File: src/rtl/instr_prefetch_if.sv
// Prefetch-queue bus bundle: core-side fetch port plus the controller-side
// instruction fetch port.
//   slave  : the prefetch queue (drives fetch_* head outputs and instr_addr)
//   master : the environment (core + SPI controller)
// Signals:
//   redirect/redirect_pc        flush and restart fetch at a new pc
//   fetch_ready/valid/pc/instr  head-of-queue handshake toward the core
//   fifo_level                  number of buffered entries
//   instr_addr/data/ready       word address out, word + 1-cycle ready pulse in
interface instr_prefetch_if #(
  parameter int unsigned DEPTH = 4
) ();
  localparam int unsigned LW = $clog2(DEPTH) + 1;

  logic          redirect;
  logic [31:0]   redirect_pc;
  logic          fetch_ready;
  logic          fetch_valid;
  logic [31:0]   fetch_pc;
  logic [31:0]   fetch_instr;
  logic [LW-1:0] fifo_level;
  logic [31:0]   instr_addr;
  logic [31:0]   instr_data;
  logic          instr_ready;

  modport master (
    output redirect, redirect_pc, fetch_ready, instr_data, instr_ready,
    input  fetch_valid, fetch_pc, fetch_instr, fifo_level, instr_addr
  );

  modport slave (
    input  redirect, redirect_pc, fetch_ready, instr_data, instr_ready,
    output fetch_valid, fetch_pc, fetch_instr, fifo_level, instr_addr
  );
endinterface

File: src/rtl/instr_prefetch.sv
// Instruction prefetch queue between the CPU fetch stage and the SPI memory
// controller's instruction port. Presents sequential word addresses, captures
// each returned word on the controller's ready pulse and buffers up to DEPTH
// {pc,instr} pairs. A redirect flushes the queue and restarts fetching; the
// fetch already in flight at that moment is dropped when it returns.
// Ports:
//   clk, rst_n : clock, asynchronous active-low reset
//   bus        : instr_prefetch_if.slave (see interface header)
module instr_prefetch #(
  parameter int unsigned DEPTH    = 4,
  parameter logic [31:0] RESET_PC = 32'h8000_0000
) (
  input logic             clk,
  input logic             rst_n,
  instr_prefetch_if.slave bus
);
  localparam int unsigned AW       = $clog2(DEPTH);
  localparam logic [AW:0] LVL_FULL = (AW+1)'(DEPTH);

  // DISCARD: the next ready pulse belongs to a fetch issued before a redirect.
  typedef enum logic {RUN, DISCARD} state_e;

  typedef struct packed {
    logic [31:0] pc;
    logic [31:0] instr;
  } entry_t;

  state_e                state_q, state_d;
  entry_t [DEPTH-1:0]    mem_q, mem_d;
  logic   [AW-1:0]       rd_ptr_q, rd_ptr_d;
  logic   [AW-1:0]       wr_ptr_q, wr_ptr_d;
  logic   [AW:0]         level_q, level_d;
  logic   [31:0]         addr_q, addr_d;
  logic                  empty, full, pop, push;

  // Low address bits are forced to zero, so they are intentionally dropped.
  logic unused_pc_lsb;
  assign unused_pc_lsb = ^bus.redirect_pc[1:0];

  assign empty = (level_q == '0);
  assign full  = (level_q == LVL_FULL);

  always_comb begin
    state_d  = state_q;
    mem_d    = mem_q;
    rd_ptr_d = rd_ptr_q;
    wr_ptr_d = wr_ptr_q;
    level_d  = level_q;
    addr_d   = addr_q;
    pop      = 1'b0;
    push     = 1'b0;
    if (bus.redirect) begin
      // Flush wins over any same-cycle pop or push.
      rd_ptr_d = '0;
      wr_ptr_d = '0;
      level_d  = '0;
      addr_d   = {bus.redirect_pc[31:2], 2'b00};
      // A pulse arriving with the redirect is itself the stale one, so only
      // an outstanding (not yet returned) fetch needs to be flagged.
      if (state_q == RUN && !bus.instr_ready) state_d = DISCARD;
    end else begin
      pop = bus.fetch_ready && !empty;
      if (bus.instr_ready) begin
        if (state_q == DISCARD) state_d = RUN;
        // Full without pop: word dropped, address held so it is refetched.
        else if (!full || pop) push = 1'b1;
      end
      if (push) begin
        mem_d[wr_ptr_q].pc    = addr_q;
        mem_d[wr_ptr_q].instr = bus.instr_data;
        wr_ptr_d              = wr_ptr_q + AW'(1);
        addr_d                = addr_q + 32'd4;
      end
      if (pop) rd_ptr_d = rd_ptr_q + AW'(1);
      level_d = level_q + {{AW{1'b0}}, push} - {{AW{1'b0}}, pop};
    end
  end

  always_ff @(posedge clk or negedge rst_n) begin
    if (!rst_n) begin
      state_q  <= RUN;
      mem_q    <= '0;
      rd_ptr_q <= '0;
      wr_ptr_q <= '0;
      level_q  <= '0;
      addr_q   <= RESET_PC;
    end else begin
      state_q  <= state_d;
      mem_q    <= mem_d;
      rd_ptr_q <= rd_ptr_d;
      wr_ptr_q <= wr_ptr_d;
      level_q  <= level_d;
      addr_q   <= addr_d;
    end
  end

  // Head outputs read as zero while empty.
  assign bus.fetch_valid = !empty;
  assign bus.fetch_pc    = empty ? 32'h0 : mem_q[rd_ptr_q].pc;
  assign bus.fetch_instr = empty ? 32'h0 : mem_q[rd_ptr_q].instr;
  assign bus.fifo_level  = level_q;
  assign bus.instr_addr  = addr_q;
endmodule

File: src/flat_wrapper.sv
// flat-port wrapper written by rule: the top's interface ports become plain ports
module instr_prefetch_flat 
#(
  parameter int unsigned DEPTH    = 4,
  parameter logic [31:0] RESET_PC = 32'h8000_0000
)
  (clk, rst_n, bus_redirect, bus_redirect_pc, bus_fetch_ready, bus_instr_data, bus_instr_ready, bus_fetch_valid, bus_fetch_pc, bus_fetch_instr, bus_fifo_level, bus_instr_addr);
  instr_prefetch_if #(.DEPTH(DEPTH)) bus_i ();
  input logic clk;
  input logic rst_n;
  input wire logic [$bits(bus_i.redirect)-1:0] bus_redirect;
  input wire logic [$bits(bus_i.redirect_pc)-1:0] bus_redirect_pc;
  input wire logic [$bits(bus_i.fetch_ready)-1:0] bus_fetch_ready;
  input wire logic [$bits(bus_i.instr_data)-1:0] bus_instr_data;
  input wire logic [$bits(bus_i.instr_ready)-1:0] bus_instr_ready;
  output wire logic [$bits(bus_i.fetch_valid)-1:0] bus_fetch_valid;
  output wire logic [$bits(bus_i.fetch_pc)-1:0] bus_fetch_pc;
  output wire logic [$bits(bus_i.fetch_instr)-1:0] bus_fetch_instr;
  output wire logic [$bits(bus_i.fifo_level)-1:0] bus_fifo_level;
  output wire logic [$bits(bus_i.instr_addr)-1:0] bus_instr_addr;
  assign bus_i.redirect = bus_redirect;
  assign bus_i.redirect_pc = bus_redirect_pc;
  assign bus_i.fetch_ready = bus_fetch_ready;
  assign bus_i.instr_data = bus_instr_data;
  assign bus_i.instr_ready = bus_instr_ready;
  assign bus_fetch_valid = bus_i.fetch_valid;
  assign bus_fetch_pc = bus_i.fetch_pc;
  assign bus_fetch_instr = bus_i.fetch_instr;
  assign bus_fifo_level = bus_i.fifo_level;
  assign bus_instr_addr = bus_i.instr_addr;
  instr_prefetch #(.DEPTH(DEPTH), .RESET_PC(RESET_PC)) u_core (.clk(clk), .rst_n(rst_n), .bus(bus_i));
endmodule
File: config.mk
export PLATFORM = ihp-sg13g2
export DESIGN_NAME = instr_prefetch_flat
export DESIGN_NICKNAME = d
export VERILOG_FILES = /design/src/rtl/instr_prefetch_if.sv /design/src/rtl/instr_prefetch.sv /design/src/flat_wrapper.sv
export SDC_FILE = /design/constraint.sdc
export NUM_CORES = 1
export LEC_CHECK = 0
export BUFFER_PORTS_ARGS = -buffer_cell sg13g2_buf_2
export CAP_MARGIN = 30
export CORE_UTILIZATION = 54
export CTS_BUF_LIST = sg13g2_buf_4
export DETAILED_ROUTE_END_ITERATION = 10
export PLACE_DENSITY = 0.91
export RECOVER_POWER = 100
export SYNTH_ARGS = -nofsm -noshare
export SYNTH_HDL_FRONTEND = slang
export SYNTH_SLANG_ARGS = --single-unit
File: constraint.sdc
create_clock -name clk -period 1.3 [get_ports clk]
set_input_delay 0.065 -clock clk [delete_from_list [all_inputs] [get_ports clk]]
set_output_delay 0.065 -clock clk [all_outputs]
set_load 0.005 [all_outputs]
File: ihp-sg13g2_excerpts/config.mk
# Some lines of ihp-sg13g2/config.mk
# A value set with ?= is a default, which the design's own settings replace.
export DONT_USE_CELLS += \
sg13g2_lgcp_1 \
sg13g2_sighold \
sg13g2_slgcp_1 \
sg13g2_dfrbp_2
export MIN_ROUTING_LAYER    ?= Metal2
export MAX_ROUTING_LAYER    ?= Metal5
File: ihp-sg13g2_excerpts/tech.lef
# Some lines of ihp-sg13g2/lef/sg13g2_tech.lef
LAYER Metal2
  TYPE ROUTING ;
  DIRECTION VERTICAL ;
  PITCH 0.48 ;
  WIDTH 0.20 ;
END Metal2
LAYER Metal3
  TYPE ROUTING ;
  DIRECTION HORIZONTAL ;
  PITCH 0.42 ;
  WIDTH 0.20 ;
END Metal3
LAYER Metal4
  TYPE ROUTING ;
  DIRECTION VERTICAL ;
  PITCH 0.48 ;
  WIDTH 0.20 ;
END Metal4
LAYER Metal5
  TYPE ROUTING ;
  DIRECTION HORIZONTAL ;
  PITCH 0.42 ;
  WIDTH 0.20 ;
END Metal5
# Some lines of ihp-sg13g2/lef/sg13g2_stdcell.lef
SITE CoreSite
  CLASS CORE ;
  SIZE 0.48 BY 3.78 ;
END CoreSite
File: ihp-sg13g2_excerpts/setRC.tcl
# Some lines of ihp-sg13g2/setRC.tcl
# kohm/um and pF/um, for estimates until the routed wires are extracted.
set_layer_rc -layer Metal2 -resistance 2.53519E-03 -capacitance 1.69121E-04
set_layer_rc -layer Metal3 -resistance 1.54329E-03 -capacitance 1.82832E-04
set_layer_rc -layer Metal4 -resistance 6.31424E-04 -capacitance 1.66454E-04
set_layer_rc -layer Metal5 -resistance 6.84051E-04 -capacitance 8.57431E-05
set_wire_rc -signal -resistance 2.07259E-03 -capacitance 1.73072E-04
set_wire_rc -clock -resistance 2.48603E-03 -capacitance 1.44812E-04
File: ihp-sg13g2_excerpts/cells.lib
/* Parts of the Liberty data used for synthesis and timing (excerpt, values as in the source).
   Cells: for some kinds of gate, the type with the most total area after synthesis of run 1. Some
   cells of the worst setup path after layout of run 1 are included. Some of that path's arcs have
   their delay table, in full. The other tables are samples, cut to their first index points. Other
   cells, attributes and tables are omitted. */
/* ihp-sg13g2/lib/sg13g2_stdcell_typ_1p20V_25C.lib */
library (sg13g2_stdcell_typ_1p20V_25C) {
  delay_model : table_lookup;
  capacitive_load_unit (1,pf);
  leakage_power_unit : "1pW";
  time_unit : "1ns";
  voltage_unit : "1V";
  input_threshold_pct_fall : 50;
  input_threshold_pct_rise : 50;
  nom_temperature : 25;
  nom_voltage : 1.2;
  output_threshold_pct_fall : 50;
  output_threshold_pct_rise : 50;
  slew_lower_threshold_pct_fall : 20;
  slew_lower_threshold_pct_rise : 20;
  slew_upper_threshold_pct_fall : 80;
  slew_upper_threshold_pct_rise : 80;
  operating_conditions (sg13g2_stdcell_typ_1p20V_25C) {
    process : 1;
    temperature : 25;
    voltage : 1.2;
  }
  lu_table_template (TIMING_DELAY_7x7ds1) {
    variable_1 : input_net_transition;
    variable_2 : total_output_net_capacitance;
  }
  power_lut_template (passive_POWER_7x1ds1) {
    variable_1 : input_transition_time;
  }
  cell (sg13g2_and2_1) {
    area : 9.072;
    cell_leakage_power : 137.61;
    pin (X) {
      direction : "output";
      function : "(A*B)";
      timing () {
        related_pin : "A";
        timing_sense : positive_unate;
        timing_type : combinational;
        cell_fall (TIMING_DELAY_7x7ds1) {
          index_1 ("0.0186, 0.0966, 0.174, 0.3294, 0.6408, 1.263, 2.5074");
          index_2 ("0.001, 0.0234, 0.039, 0.0648, 0.108, 0.18, 0.3");
          values ( \
            "0.0563805, 0.112298, 0.147222, 0.204624, 0.300712, 0.460432, 0.726591", \
            "0.0899375, 0.147249, 0.182314, 0.239771, 0.335786, 0.49548, 0.761665", \
            "0.110853, 0.169767, 0.205039, 0.262522, 0.358589, 0.518246, 0.784509", \
            "0.140165, 0.202738, 0.237988, 0.295713, 0.391837, 0.551474, 0.817923", \
            "0.17905, 0.249424, 0.284744, 0.342241, 0.438109, 0.597907, 0.863936", \
            "0.227488, 0.309959, 0.347951, 0.405457, 0.50094, 0.660734, 0.925887", \
            "0.285461, 0.388652, 0.430163, 0.490395, 0.588358, 0.747735, 1.01289" \
          );
        }
      }
    }
    pin (A) {
      direction : "input";
      capacitance : 0.00254256;
      rise_capacitance : 0.00254437;
      fall_capacitance : 0.00254074;
    }
    pin (B) {
      direction : "input";
      capacitance : 0.00253612;
      rise_capacitance : 0.0025895;
      fall_capacitance : 0.00248274;
    }
  }
  cell (sg13g2_buf_8) {
    area : 23.5872;
    cell_leakage_power : 692.69;
    pin (X) {
      direction : "output";
      function : "A";
      timing () {
        related_pin : "A";
        timing_sense : positive_unate;
        timing_type : combinational;
        cell_fall (TIMING_DELAY_7x7ds1) {
          index_1 ("0.0186, 0.0966, 0.174, 0.3294, 0.6408, 1.263, 2.5074");
          index_2 ("0.001, 0.1872, 0.312, 0.5184, 0.864, 1.44, 2.4");
          values ( \
            "0.0630408, 0.128584, 0.164302, 0.222447, 0.319423, 0.480942, 0.749679", \
            "0.100198, 0.166951, 0.202729, 0.260967, 0.357986, 0.519298, 0.787991", \
            "0.124937, 0.193854, 0.229647, 0.287936, 0.384826, 0.546217, 0.814808", \
            "0.160674, 0.234479, 0.270332, 0.328381, 0.425315, 0.58644, 0.855168", \
            "0.209615, 0.292884, 0.329405, 0.386781, 0.483137, 0.643491, 0.912004", \
            "0.270826, 0.368124, 0.405768, 0.465241, 0.5607, 0.720198, 0.98756", \
            "0.347584, 0.465706, 0.509064, 0.569767, 0.666411, 0.82741, 1.09411" \
          );
        }
      }
    }
    pin (A) {
      direction : "input";
      capacitance : 0.00856578;
      rise_capacitance : 0.00870885;
      fall_capacitance : 0.00842272;
    }
  }
  cell (sg13g2_dfrbpq_1) {
    area : 48.9888;
    cell_leakage_power : 510.516;
    pin (Q) {
      direction : "output";
      function : "IQ";
    }
    pin (CLK) {
      direction : "input";
      capacitance : 0.00276968;
      rise_capacitance : 0.00296935;
      fall_capacitance : 0.00253673;
      internal_power () {
        rise_power (passive_POWER_7x1ds1) {
          index_1 ("0.0186, 0.0966, 0.174");
          values ( \
            "0.0110468, 0.0106605, 0.0106869" \
          );
        }
      }
    }
    pin (D) {
      direction : "input";
      capacitance : 0.00141962;
      rise_capacitance : 0.00140953;
      fall_capacitance : 0.00142972;
    }
    pin (RESET_B) {
      direction : "input";
      capacitance : 0.00508666;
      rise_capacitance : 0.00509659;
      fall_capacitance : 0.00507838;
    }
    ff (IQ,IQN) {
      clear : "RESET_B'";
      clocked_on : "CLK";
      next_state : "D";
    }
  }
  cell (sg13g2_mux2_1) {
    area : 18.144;
    cell_leakage_power : 246.339;
    pin (X) {
      direction : "output";
      function : "(!S*A0)+(S*A1)";
    }
    pin (A0) {
      direction : "input";
      capacitance : 0.00278055;
      rise_capacitance : 0.00282301;
      fall_capacitance : 0.00273808;
    }
    pin (A1) {
      direction : "input";
      capacitance : 0.00288461;
      rise_capacitance : 0.0029269;
      fall_capacitance : 0.00284232;
    }
    pin (S) {
      direction : "input";
      capacitance : 0.00505031;
      rise_capacitance : 0.00509659;
      fall_capacitance : 0.00500403;
    }
  }
  cell (sg13g2_or3_2) {
    area : 14.5152;
    pin (X) {
      direction : "output";
      function : "(A+B+C)";
      timing () {
        related_pin : "A";
        timing_sense : positive_unate;
        timing_type : combinational;
        cell_fall (TIMING_DELAY_7x7ds1) {
          index_1 ("0.0186, 0.0966, 0.174, 0.3294, 0.6408, 1.263, 2.5074");
          index_2 ("0.001, 0.0468, 0.078, 0.1296, 0.216, 0.36, 0.6");
          values ( \
            "0.167108, 0.257825, 0.298744, 0.360392, 0.458509, 0.61879, 0.885058", \
            "0.194383, 0.285691, 0.326609, 0.388146, 0.486433, 0.646721, 0.913006", \
            "0.214708, 0.30635, 0.347315, 0.409111, 0.50716, 0.66766, 0.933847", \
            "0.246853, 0.341083, 0.382763, 0.444765, 0.543171, 0.703945, 0.970135", \
            "0.293799, 0.39359, 0.436431, 0.499979, 0.59889, 0.759846, 1.02628", \
            "0.355296, 0.466998, 0.511612, 0.577817, 0.676934, 0.837591, 1.10472", \
            "0.433351, 0.563854, 0.615027, 0.684058, 0.786925, 0.950371, 1.21711" \
          );
        }
      }
    }
    pin (A) {
      direction : "input";
      capacitance : 0.00258569;
      rise_capacitance : 0.00259398;
      fall_capacitance : 0.00257739;
    }
    pin (B) {
      direction : "input";
      capacitance : 0.00252154;
      rise_capacitance : 0.00255633;
      fall_capacitance : 0.00248675;
    }
    pin (C) {
      direction : "input";
      capacitance : 0.00239671;
      rise_capacitance : 0.002495;
      fall_capacitance : 0.00229842;
    }
  }
}
======== Word level (Yosys, flattened, before mapping) ========
Index checks and enable logic that the tools add are counted.
storage, ports and cells
  flip-flop bits (word level) ............. 296
  input bits .............................. 69
  output and inout bits ................... 100
  logic and storage cells ................. 62
operators by class
  add/sub/neg operators ................... 5
  $lt $le $gt $ge ......................... 3
  eq/ne operators ......................... 2
  multiplexer cells ....................... 24
  bitwise gates (word level) .............. 2
  reduce and logical (&&, ||, !) cells .... 13
operator list
  operator               count
  $bwmux 256             2
  $demux 64 s2           2
  $mux 32                5
  $bmux 64 s2            1
  $mux 64                2
  $add 32x3->32 const B  1
  $mux 2                 4
  $mux 1                 7
  $lt 2x3->1 const B     2
  $reduce_bool 2->1      3
  $add 2x1->2 const B    2
  $reduce_and 2->1       2
  $add 3x1->3            1
  $eq 3x3->1 const B     1
  $logic_and 1x1->1      3
  $logic_not 1->1        3
  $logic_not 3->1        1
  $mux 3                 1
  $sub 3x1->3            1
  $ge 2x1->1 const B     1
  $ne 2x1->1 const B     1
  $not 1->1              2
  $logic_or 1x1->1       1

======== Depth between registers and ports, before layout ========
Gate-level depths: netlist of run 1.
  depth in word-level cells ............... 11
  gate-level depth with buffers ........... 9
  depth with buffers taken out ............ 5

======== Least setup slack after synthesis of run 1 ========
No wires, ideal clock.
  path kind ............................... register -> register
  start ................................... register u_core.addr_q[4] (netlist: u_core.bus.instr_addr[4])
  end ..................................... register u_core.addr_q[17] (netlist: u_core.bus.instr_addr[17])
  setup time .............................. 0.126 ns
  arrival time ............................ 1.101 ns
  data required time ...................... 1.174 ns
  path slack .............................. 0.073 ns
  stages on the path, launching flop included .. 10
  path through ............................ dfrbpq_1 > buf_8 > and3_2 > buf_8 > nand4_1 > buf_4 > buf_16 > nor4_2 > xnor2_1 > o21ai_1
on the way
  word-level cells in the longest chain between the ends .. 3
ends and longest elaborated chain
  what                    RTL line              source
  start, declared         instr_prefetch.sv:33  logic [31:0] addr_q, addr_d;
  start signal, assigned  instr_prefetch.sv:93  addr_q <= addr_d;
  $add 32x3->32           instr_prefetch.sv:72  addr_d = addr_q + 32'd4;
  $mux 32                 instr_prefetch.sv:68  if (push) begin
  $mux 32                 instr_prefetch.sv:52  if (bus.redirect) begin
Every way passes these cells. The select of a mux whose other input is x is not followed.
A chain may end at the register's enable or synchronous reset.

======== Final worst setup path of run 1 ========
  start ................................... register u_core.level_q[1] (netlist: u_core.bus.fifo_level[1])
  end ..................................... output bus_fetch_pc[19]
on the way
  word-level cells in the longest chain between the ends .. 2
ends and longest elaborated chain
  what                    RTL line              source
  start, declared         instr_prefetch.sv:32  logic [AW:0] level_q, level_d;
  start signal, assigned  instr_prefetch.sv:92  level_q <= level_d;
  $logic_not 3->1         instr_prefetch.sv:40  assign empty = (level_q == '0);
  $mux 32                 instr_prefetch.sv:99  assign bus.fetch_pc = empty ? 32'h0 : mem_q[rd_ptr_q].pc;
  end, declared           flat_wrapper.sv:17    output wire logic [$bits(bus_i.fetch_pc)-1:0] bus_fetch_pc;
Every way passes these cells.

======== Cells and area after synthesis of run 1, for the excerpt's cell types ========
instances and area
  library cell      count  total area (um^2)
  dfrbpq_1          286    14,010.8
  mux2_1            238    4,318.3
  buf_8             40     943.5
  and2_1            65     589.7
  other types (30)  334    5,336.2
  all cells         963    25,198.4

======== Cell delays on the worst setup path of the routed design of run 1 ========
Loads are pin plus wire capacitance. Wire resistance can move a delay away from a plain table lookup.
start of the path
  path kind ............................... register -> output
  launch clock arrival .................... 0.3978 ns
arcs
  library cell  arc       edges         wire delay to the input (ns)  input slew (ns)  load (pF)  arc delay (ns)  output arrival (ns)
  dfrbpq_2      CLK to Q  rise to fall  0.0000                        0.0480           0.0142     0.1990          0.5967
  buf_8         A to X    fall to fall  0.0001                        0.0349           0.0166     0.0763          0.6731
  or3_2         A to X    fall to fall  0.0001                        0.0222           0.0532     0.2674          0.9406
  buf_16        A to X    fall to fall  0.0004                        0.1154           0.1053     0.1221          1.0631
  buf_2         A to X    fall to fall  0.0020                        0.0379           0.0133     0.0866          1.1517
  and2_1        A to X    fall to fall  0.0001                        0.0329           0.0112     0.0882          1.2400
  buf_2         A to X    fall to fall  0.0002                        0.0445           0.0082     0.0828          1.3230
at the end point
  arrival time ............................ 1.3231 ns
  data required time ...................... 1.2350 ns
  path slack .............................. -0.0881 ns

==> results of run 1 <==
## Yosys cell counts (2+ instances only)
master,instances
a21o_1,3
a21oi_1,5
and2_1,65
and3_1,2
and4_1,4
buf_1,31
buf_16,2
buf_2,21
buf_4,10
buf_8,40
dfrbpq_1,286
inv_1,11
mux2_1,238
mux2_2,4
mux4_1,62
nand2_1,42
nand2b_1,2
nand3_1,10
nand4_1,12
nor2_1,8
nor2b_1,2
nor3_1,3
nor3_2,3
nor4_1,2
nor4_2,19
o21ai_1,37
xnor2_1,26
xor2_1,7
## cells by family (layout without fill, tap and decap cells)
family          Yosys count  in the layout  share of synthesized area [%]
mux                     304            304                          26.83
flops                   286            286                          55.60
buf+inv                 115            568                          6.567
xor+xnor                 33             33                          1.901
compound gates           45             45                          1.663
simple gates            179            179                          7.409
other cells               1              4                        0.02880
## per-layer routing
layer	wire [µm]	GRT usage, %
Metal2	28850	25.72
Metal4	1637	0.2891
Metal3	21160	15.50
Metal5	6	0
## per-stage QoR
stage	setup slack [ns]	power [µW]	std cells	hold slack, ns	area (µm²)
after floorplan	0.07258	17000	966	0.1620	25220
after global placement	0.02445	17900	1227	0.2311	26970
after detailed placement	-0.2250	18100	1230	0.2351	26990
after CTS	-0.06734	22260	1395	0.04244	29740
after global routing	-0.1781	23210	1419	0.05858	30580
final	-0.08806	22510	1419	0.08596	30580
## what timing repair did
action	CTS	global route
gates resized for setup	79	96
endpoints found under the setup margin	110	285
hold buffers	65	0
setup buffers	9	24
pin swaps	3	12
endpoints found under the hold margin	166	0
## critical path, cell delays in order, from the launching register on
cell and delay, ns:
dfrbpq_2 0.20, buf_8 0.08, or3_2 0.27, buf_16 0.12
buf_2 0.09, and2_1 0.09, buf_2 0.08
## how the worst min path moves through the flow
stage	slack (ns)	end	cells after the start
after floorplan	0.16	u_core.bus.fifo_level[0]	0
after global placement	0.23	u_core.bus.instr_addr[24]	3
after detailed placement	0.24	u_core.bus.instr_addr[21]	3
after CTS	0.04	u_core.rd_ptr_q[1]	5
after global routing	0.06	u_core.rd_ptr_q[1]	5
final	0.09	u_core.rd_ptr_q[1]	5
## placed cells by master, fill, tap and decap left out, types with 3 or more instances in the layout
| cell | Yosys | final |
|---|---|---|
| nand3_1 | 10 | 10 |
| mux2_1 | 238 | 238 |
| nor2_1 | 8 | 7 |
| and2_1 | 65 | 64 |
| nand2_1 | 42 | 42 |
| inv_2 | 0 | 10 |
| tielo | 1 | 4 |
| buf_8 | 40 | 51 |
| a21o_1 | 3 | 3 |
| a21oi_1 | 5 | 4 |
| dlygate4sd3_1 | 0 | 65 |
| buf_4 | 10 | 90 |
| dfrbpq_2 | 0 | 8 |
| nor4_2 | 19 | 20 |
| and4_1 | 4 | 3 |
| buf_1 | 31 | 132 |
| xor2_1 | 7 | 7 |
| nand4_1 | 12 | 12 |
| o21ai_1 | 37 | 37 |
| mux2_2 | 4 | 4 |
| nor3_1 | 3 | 3 |
| buf_2 | 21 | 180 |
| buf_16 | 2 | 13 |
| nor3_2 | 3 | 3 |
| dfrbpq_1 | 286 | 278 |
| xnor2_1 | 26 | 26 |
| inv_1 | 11 | 26 |
| mux4_1 | 62 | 62 |
## sequential cells by signal, summed over array words and instances (netlist names)
signal / count
u_core.bus.instr_addr: 30
u_core.wr_ptr_q: 2
u_core.bus.fifo_level: 3
u_core.mem_q: 248
u_core.state_q: 1
u_core.rd_ptr_q: 2
## power breakdown
part	internal (µW)	total, µW	switching (µW)
combinational	2230	3530	1290
sequential	14200	14900	706
clock	1910	4060	2140
total	18400	22500	4140
## cell type report
class,instances,area (µm²),area share (%)
sequential,286,14030,45.86
multi-input combinational,561,9551,31.23
timing repair buffer,466,5808,18.99
clock buffer,65,943.5,3.085
clock inverter,26,165.1,0.5399
inverter,11,59.88,0.1958
tie,4,29.03,0.09493
==> results.toml, run 1 <==
[logic_synthesis]
synth_top_area_share_pct = 55.60
synthTopCellsByArea = "dfrbpq_1 (56%), mux2_1 (17%), mux4_1 (9.4%)"
postSynthAreaPerCell_um2 = 26.17
yosysSeqAreaShare_pct = 55.60
yosys_warnings = 1
synth_area_mm2 = 0.02520
yosys_most_used_dff = "dfrbpq_1"
syn_inst = 963
synth_largest_area_cell = "dfrbpq_1"
synth_seq_cells = 286
yosysUniqueCellTypes = 34

[worst_setup_path]
crit_start = "u_core.bus.fifo_level[1]"
crit_path_start_kind = "flop"
critPathMaxFanout = 8
r2r-start = "u_core.bus.fifo_level[1]"
r2r-end = "u_core.mem_q[55]"
crit_required_ns = 1.24
r2r_setup_slack_ns = -0.09
cp-end-kind = "output port"
r2r_cells = 8
crit_path_end = "bus_fetch_pc[19]"
critPathKind = "reg -> out"
worstPathArrival_ns = 1.32

[floorplan]
core.rowCount = 56
core_area_mm2 = 0.04562
chipWidth_um = 251.0
die_area_mm2 = 0.06301
start_util_pct = 55.23
taps = 0
die_h_um = 251.0
ios = 169

[outcome]
violations = "negative setup slack"
status = "finished with violations"

[placed_design]
portBuffers = 162
hpwlAfterDp_um = 35470
gp_congestion = 0.5179

[timing]
finalHoldViolCount = 0
setup_viol = 162
finalSetupTns_ns = -5.985
layout_setup_ws_ns = -0.08806
finClkSkew_ns = 0.02397
max_freq_mhz = 720.4
rsz0062_at_grt = "true"
min_period_over_period_pct = 106.8
drv_fanout = 0
slew_headroom_pct = 90.09
layout_min_cycle_time_ns = 1.388
worst_pin_slew_ns = 0.2485
slew_viol_final = 0

[final_layout]
antenna_cells = 0
final_nets = 1457
final_util_pct = 67.03
n_fill_cell = 1820
area_growth_pct = 21.36
drive_above_1_share_pct = 27.27

[detailed_routing]
drc = 0
vias = 9486
drt_pass1_iterations = 4
drt_wl_total_um = 51650
routed_via_density = 6.685
drtIter0Drc = 722
drtAntennaViolNets = 0
drt-wirelength-per-cell_um = 36.40

[grt]
grt_pass1_wl_um = 74790
grt_start_max_net_pins = 9
antenna_found_initial = 0
grt_pass1_vias = 9945
overflow = 0
globalRouteTotalUtil_pct = 10.12

[power_and_ir_drop]
leakage_uw = 1.232
ir_drop_v = 0.009812
p_per_area_mw_per_mm2 = 736.2

[clock_network]
clk_latency_ns = 0.40
cts.path.max_buffers = 3
htreeDepth = 3
root_buffer = "buf_4"
cts_buffers = 58
cts_sinks = 286
clk_pin_slew_ns = 0.05
cts_tree = "built"

[worst_hold_path]
hp-class = "in -> reg"
hp-start = "bus_fetch_ready"

[flow_run]
cap_violations = 0
Power figures use the tool's default switching activity.
==> inputs of run 2 (changes only) <==
--- a/config.mk
+++ b/config.mk
@@ -12,6 +12,7 @@
 export DETAILED_ROUTE_END_ITERATION = 10
 export PLACE_DENSITY = 0.91
 export RECOVER_POWER = 100
+export SETUP_SLACK_MARGIN = 0.15
 export SYNTH_ARGS = -nofsm -noshare
 export SYNTH_HDL_FRONTEND = slang
 export SYNTH_SLANG_ARGS = --single-unit
==> run 2 against run 1 <==
Against the previous run:
- the flow still finishes with violations (negative setup slack)
- sequential share of layout area fell by 2.4 points
- clock power down 4%
- count of clock-buffer cells in the layout decreased by 8
- largest cell class unchanged
- largest power group unchanged
- highest routed layer is now Metal4
==> results.toml, run 2 (synthesis results as in run 1) <==
[worst_hold_path]
hp-class = "in -> reg"

[detailed_routing]
dr_wl_metal4_um = 1412
routed-wl-metal3_um = 21980
drt_wl_total_um = 55130
drtAntennaViolNets = 0
vias = 9670
routed_via_density = 6.706
drc = 0
drt_pass1_iterations = 4
drt-wirelength-per-cell_um = 38.23
routedLengthmetal2_um = 31740
drtIter0Drc = 586

[flow_run]
cap_violations = 0

[final_layout]
area_growth_pct = 28.16
largest_reg_flops = 248
final_util_pct = 70.79
n_fill_cell = 1681
antenna_cells = 0
final_nets = 1486
drive_above_1_share_pct = 26.84
layout_common_cells = "dfrbpq_1 (277), mux2_1 (238), buf_1 (162)"
final_common_cell = "dfrbpq_1"
regMostFlops = "u_core.mem_q"

[clock_network]
cts_sinks = 286
clk_pin_slew_ns = 0.05
cts.path.max_buffers = 3
root_buffer = "buf_4"
clk_latency_ns = 0.42
htreeDepth = 3
cts_buffers = 56
cts_tree = "built"

[floorplan]
start_util_pct = 55.23
taps = 0
ios = 169
core_area_mm2 = 0.04562
chipWidth_um = 251.0
die_area_mm2 = 0.06301
core.rowCount = 56
die_h_um = 251.0

[grt]
grt_start_max_net_pins = 9
overflow = 0
globalRouteTotalUtil_pct = 11.01
antenna_found_initial = 0
grt_pass1_wl_um = 79920
grt_pass1_vias = 10240

[worst_setup_path]
crit_path_end = "u_core.mem_q[71]"
path_buf_inv = 5
crit_required_ns = 1.57
crit_start = "u_core.bus.fifo_level[1]"
cp-end-kind = "flop"
crit_path_start_kind = "flop"
crit_top_cell = "buf_1"
slowest_stage = "dfrbpq_2"
r2r_setup_slack_ns = -0.14
path_cells = "buf_1, nor2_2, a21o_2, nor4_2, buf_1, buf_1, buf_2, buf_8, mux2_1"
crit_family = "buffers and inverters"
path_depth = 9
r2r-start = "u_core.bus.fifo_level[1]"
critPathMaxStageDelay_ns = 0.20
r2r_cells = 9
critPathMaxFanout = 8
critPathKind = "reg -> reg"
worstPathArrival_ns = 1.71
r2r-end = "u_core.mem_q[71]"

[power_and_ir_drop]
p_seq_share_pct = 66.5
switchingPower_uw = 4242
switching_share_pct = 18.89
p_clk_share_pct = 17.3
ir_drop_v = 0.01461
p_per_area_mw_per_mm2 = 695.4
combPwrFrac_pct = 16.2
leakage_uw = 1.180
power.internal_uw = 18210

[timing]
slew_headroom_pct = 89.39
layout_min_cycle_time_ns = 1.438
drv_fanout = 0
max_freq_mhz = 695.5
finalSetupTns_ns = -18.71
setup_viol = 309
worst_pin_slew_ns = 0.2660
slew_viol_final = 0
rsz0062_at_grt = "true"
finClkSkew_ns = 0.02777
layout_setup_ws_ns = -0.1377
finalHoldViolCount = 0
min_period_over_period_pct = 110.6

[placed_design]
hpwlAfterDp_um = 35170
place_ws_ns = -0.1320
gp_congestion = 0.5268
portBuffers = 162

[outcome]
violations = "negative setup slack"
status = "finished with violations"
-- run 2: cell types whose count changed in the layout (fill, tap and decap cells not counted), sizes merged --
cell         delta
buf            +22
dlygate4sd3     +1
-- run 2: tightest hold or removal path, cell delays in order --
cell,delay (ns)
buf_2,0.10
nand2b_1,0.11
nor2_1,0.05
nor2_1,0.06
nor4_1,0.05
-- run 2: final cells by class --
class / count / area [µm²] / share of cell area [%]
multi-input cells: 561 / 9580 / 29.66
repair buffers: 497 / 7613 / 23.57
tie cells: 4 / 29.03 / 0.08989
clock buffers: 57 / 827.4 / 2.562
inverters: 11 / 59.88 / 0.1854
flip-flops and latches: 286 / 14030 / 43.43
clock inverters: 26 / 157.9 / 0.4888
-- run 2: per-layer routing --
metal,vias up,share of wire [%],track usage [%]
Metal1,4676,-,-
Metal2,4758,58,29.34
Metal3,236,40,15.91
Metal4,0,2.6,0.1927
Metal5,-,0,0
-- run 2: worst min path at each step --
stage	depth (start not counted)	to	start
after global routing	5	u_core.bus.fifo_level[2]	bus_fetch_ready
final	5	u_core.bus.fifo_level[2]	bus_fetch_ready
after floorplan	0	u_core.bus.fifo_level[0]	rst_n
after detailed placement	3	u_core.bus.instr_addr[10]	bus_redirect_pc[10]
after CTS	5	u_core.bus.fifo_level[2]	bus_fetch_ready
after global placement	3	u_core.bus.instr_addr[10]	bus_redirect_pc[10]
-- run 2: timing repair --
action | 4_1_cts | 5_1_grt
hold buffers | 66 | 0
pin swaps | 33 | 25
endpoints found under the hold margin | 162 | 0
setup buffers | 58 | 21
setup endpoints to repair | 327 | 342
resized for setup | 209 | 53
-- run 2: power groups by stage --
stage | combinational, µW | clock (µW) | sequential, µW
after CTS | 3500 | 3760 | 14900
after floorplan | 2240 | 0 | 14800
after detailed placement | 3030 | 0 | 15000
final | 3630 | 3890 | 14900
after global routing | 3850 | 4180 | 15000
after global placement | 2930 | 0 | 14900
-- run 2: per-stage QoR --
stage | instance area (µm²) | hold slack [ns] | std cells | total power, µW
2_1_floorplan | 25320 | 0.1620 | 966 | 17010
3_3_place_gp | 26990 | 0.2337 | 1214 | 17850
3_5_place_dp | 26990 | 0.2358 | 1214 | 18050
4_1_cts | 31730 | 0.02848 | 1421 | 22120
5_1_grt | 32290 | 0.02412 | 1442 | 23070
6_report | 32290 | 0.05634 | 1442 | 22460
==> inputs of run 3 (changes only) <==
--- a/config.mk
+++ b/config.mk
@@ -13,6 +13,7 @@
 export PLACE_DENSITY = 0.91
 export RECOVER_POWER = 100
 export SETUP_SLACK_MARGIN = 0.15
+export SKIP_LAST_GASP = 1
 export SYNTH_ARGS = -nofsm -noshare
 export SYNTH_HDL_FRONTEND = slang
 export SYNTH_SLANG_ARGS = --single-unit
==> run 3 against run 2 <==
Against the previous run:
- the flow still finishes with violations (negative setup slack)
- die area unchanged
- sequential cell count unchanged
- sequential power about the same
- sequential share of layout area increased by 0.18 points
- power about the same
- global-route usage decreased by 0.27 points
- utilization decreased by 0.25 points
- register-to-register slack improved by 0.04 ns
- via count decreased by 0.27%
- combinational power about the same
- critical endpoint is now u_core.mem_q[198]
- largest power group unchanged
==> results.toml, run 3 (synthesis results as in run 1) <==
[outcome]
status = "finished with violations"
violations = "negative setup slack"

[timing]
layout_min_cycle_time_ns = 1.394
worst_pin_slew_ns = 0.2774
setup_viol = 216
layout_setup_ws_ns = -0.09393
drv_fanout = 0
finClkSkew_ns = 0.03706
min_period_over_period_pct = 107.2
rsz0062_at_grt = "true"
finalSetupTns_ns = -8.089
slew_viol_final = 0
finalHoldViolCount = 0
slew_headroom_pct = 88.94
hold_slack_ns = 0.09004
max_freq_mhz = 717.4

[final_layout]
area_growth_pct = 27.71
antenna_cells = 0
final_nets = 1489
stdcell_area_mm2 = 0.03218
seq_area_mm2 = 0.01404
n_fill_cell = 1712
regMostFlops = "u_core.mem_q"
multi_input_area_mm2 = 0.009578
largest_reg_flops = 248
layout_common_cells = "dfrbpq_1 (272), mux2_1 (238), buf_2 (172)"
final_common_cell = "dfrbpq_1"
drive_above_1_share_pct = 28.58

[clock_network]
root_buffer = "buf_4"
clk_pin_slew_ns = 0.05
cts.path.max_buffers = 3
cts_tree = "built"
clk_latency_ns = 0.41
htreeDepth = 3
cts_buffers = 56
cts_sinks = 286

[worst_setup_path]
critPathKind = "reg -> reg"
crit_path_start_kind = "flop"
critPathMaxFanout = 7
worstPathArrival_ns = 1.66
cp-end-kind = "flop"
crit_required_ns = 1.57

[power_and_ir_drop]
power.internal_uw = 18230
p_seq_share_pct = 66.6
p_per_area_mw_per_mm2 = 697.7
ir_drop_v = 0.009157
power_uw = 22450
combPwrFrac_pct = 16.2
switchingPower_uw = 4225
p_clk_share_pct = 17.2
leakage_uw = 1.181
switching_share_pct = 18.82

[floorplan]
core.rowCount = 56
core_area_mm2 = 0.04562
start_util_pct = 55.23
die_area_mm2 = 0.06301
ios = 169
taps = 0
die_h_um = 251.0
chipWidth_um = 251.0

[placed_design]
gp_congestion = 0.5268
portBuffers = 162
place_ws_ns = -0.1320
placed_area_mm2 = 0.02699
hpwlAfterDp_um = 35170

[grt]
globalRouteTotalUtil_pct = 10.74
grt_start_max_net_pins = 9
grt_pass1_vias = 10170
overflow = 0
grt_pass1_wl_um = 78700
antenna_found_initial = 0

[detailed_routing]
dr.max_layer_used = "Metal5"
routed-wl-metal3_um = 21870
routed_via_density = 6.674
dr_wl_metal4_um = 1735
drtIter0Drc = 644
drt-wirelength-per-cell_um = 37.65
vias = 9644
drt_wl_total_um = 54400
drtAntennaViolNets = 0
drt_pass1_iterations = 5
routedLengthmetal2_um = 30780
drc = 0

[flow_run]
cap_violations = 0

[worst_hold_path]
hp-class = "in -> reg"
run 3: cell types whose count changed in the layout (fill, tap and decap cells not counted), sizes merged:
| cell | previous run | this run |
|---|---|---|
| buf | 488 | 491 |
run 3: what timing repair did:
action / 4_1_cts / 5_1_grt
hold buffers: 66 / 0
setup buffers: 58 / 24
gates resized for setup: 183 / 77
setup endpoints to repair: 327 / 341
pin swaps: 31 / 25
gates cloned: 0 / 0
endpoints found under the hold margin: 162 / 0
run 3: metrics by stage:
step / utilization, % / cells
floorplan: - / 966
global placement: 59.17 / 1214
detailed placement: 59.17 / 1214
CTS: 68.83 / 1421
global route: 70.54 / 1445
finish: 70.54 / 1445
run 3: worst max-delay path, cell delays in order, from the launching register on:
cell and delay [ns]:
dfrbpq_1 0.19, nand2b_1 0.13, buf_8 0.10, buf_8 0.07, a21oi_2 0.08, nand4_1 0.15, buf_2 0.15, buf_8 0.10
buf_8 0.09, buf_16 0.08, mux2_1 0.13
run 3: area by class of cell:
cell class | count | share of cell area [%]
timing repair buffer | 500 | 23.28
clock buffer | 57 | 2.571
inverter | 11 | 0.1861
sequential | 286 | 43.62
multi-input combinational | 561 | 29.76
clock inverter | 26 | 0.4905
tie | 4 | 0.09021
run 3: worst paths after layout:
path	slack [ns]	from	to	cells past startpoint
worst max-delay path	-0.09	u_core.state_q	u_core.mem_q[198]	10
worst min-delay path	0.09	bus_fetch_ready	u_core.bus.fifo_level[1]	4
worst max register to register	-0.09	u_core.state_q	u_core.mem_q[198]	10
worst min register to register	0.30	u_core.mem_q[255]	u_core.mem_q[255]	2
max in group asynchronous	0.42	rst_n	u_core.mem_q[9]	4
min in group asynchronous	0.27	rst_n	u_core.mem_q[249]	2
run 3: layer usage:
layer | vias to the layer above | track usage, %
Metal1 | 4699 | -
Metal2 | 4688 | 28.19
Metal3 | 255 | 15.80
Metal4 | 2 | 0.2478
Metal5 | - | 0
run 3: power groups by stage:
stage	logic, µW	clock network [µW]	registers, µW
2_1_floorplan	2240	0	14800
3_3_place_gp	2930	0	14900
3_5_place_dp	3030	0	15000
4_1_cts	3470	3760	14900
5_1_grt	3870	4190	15000
6_report	3640	3870	14900
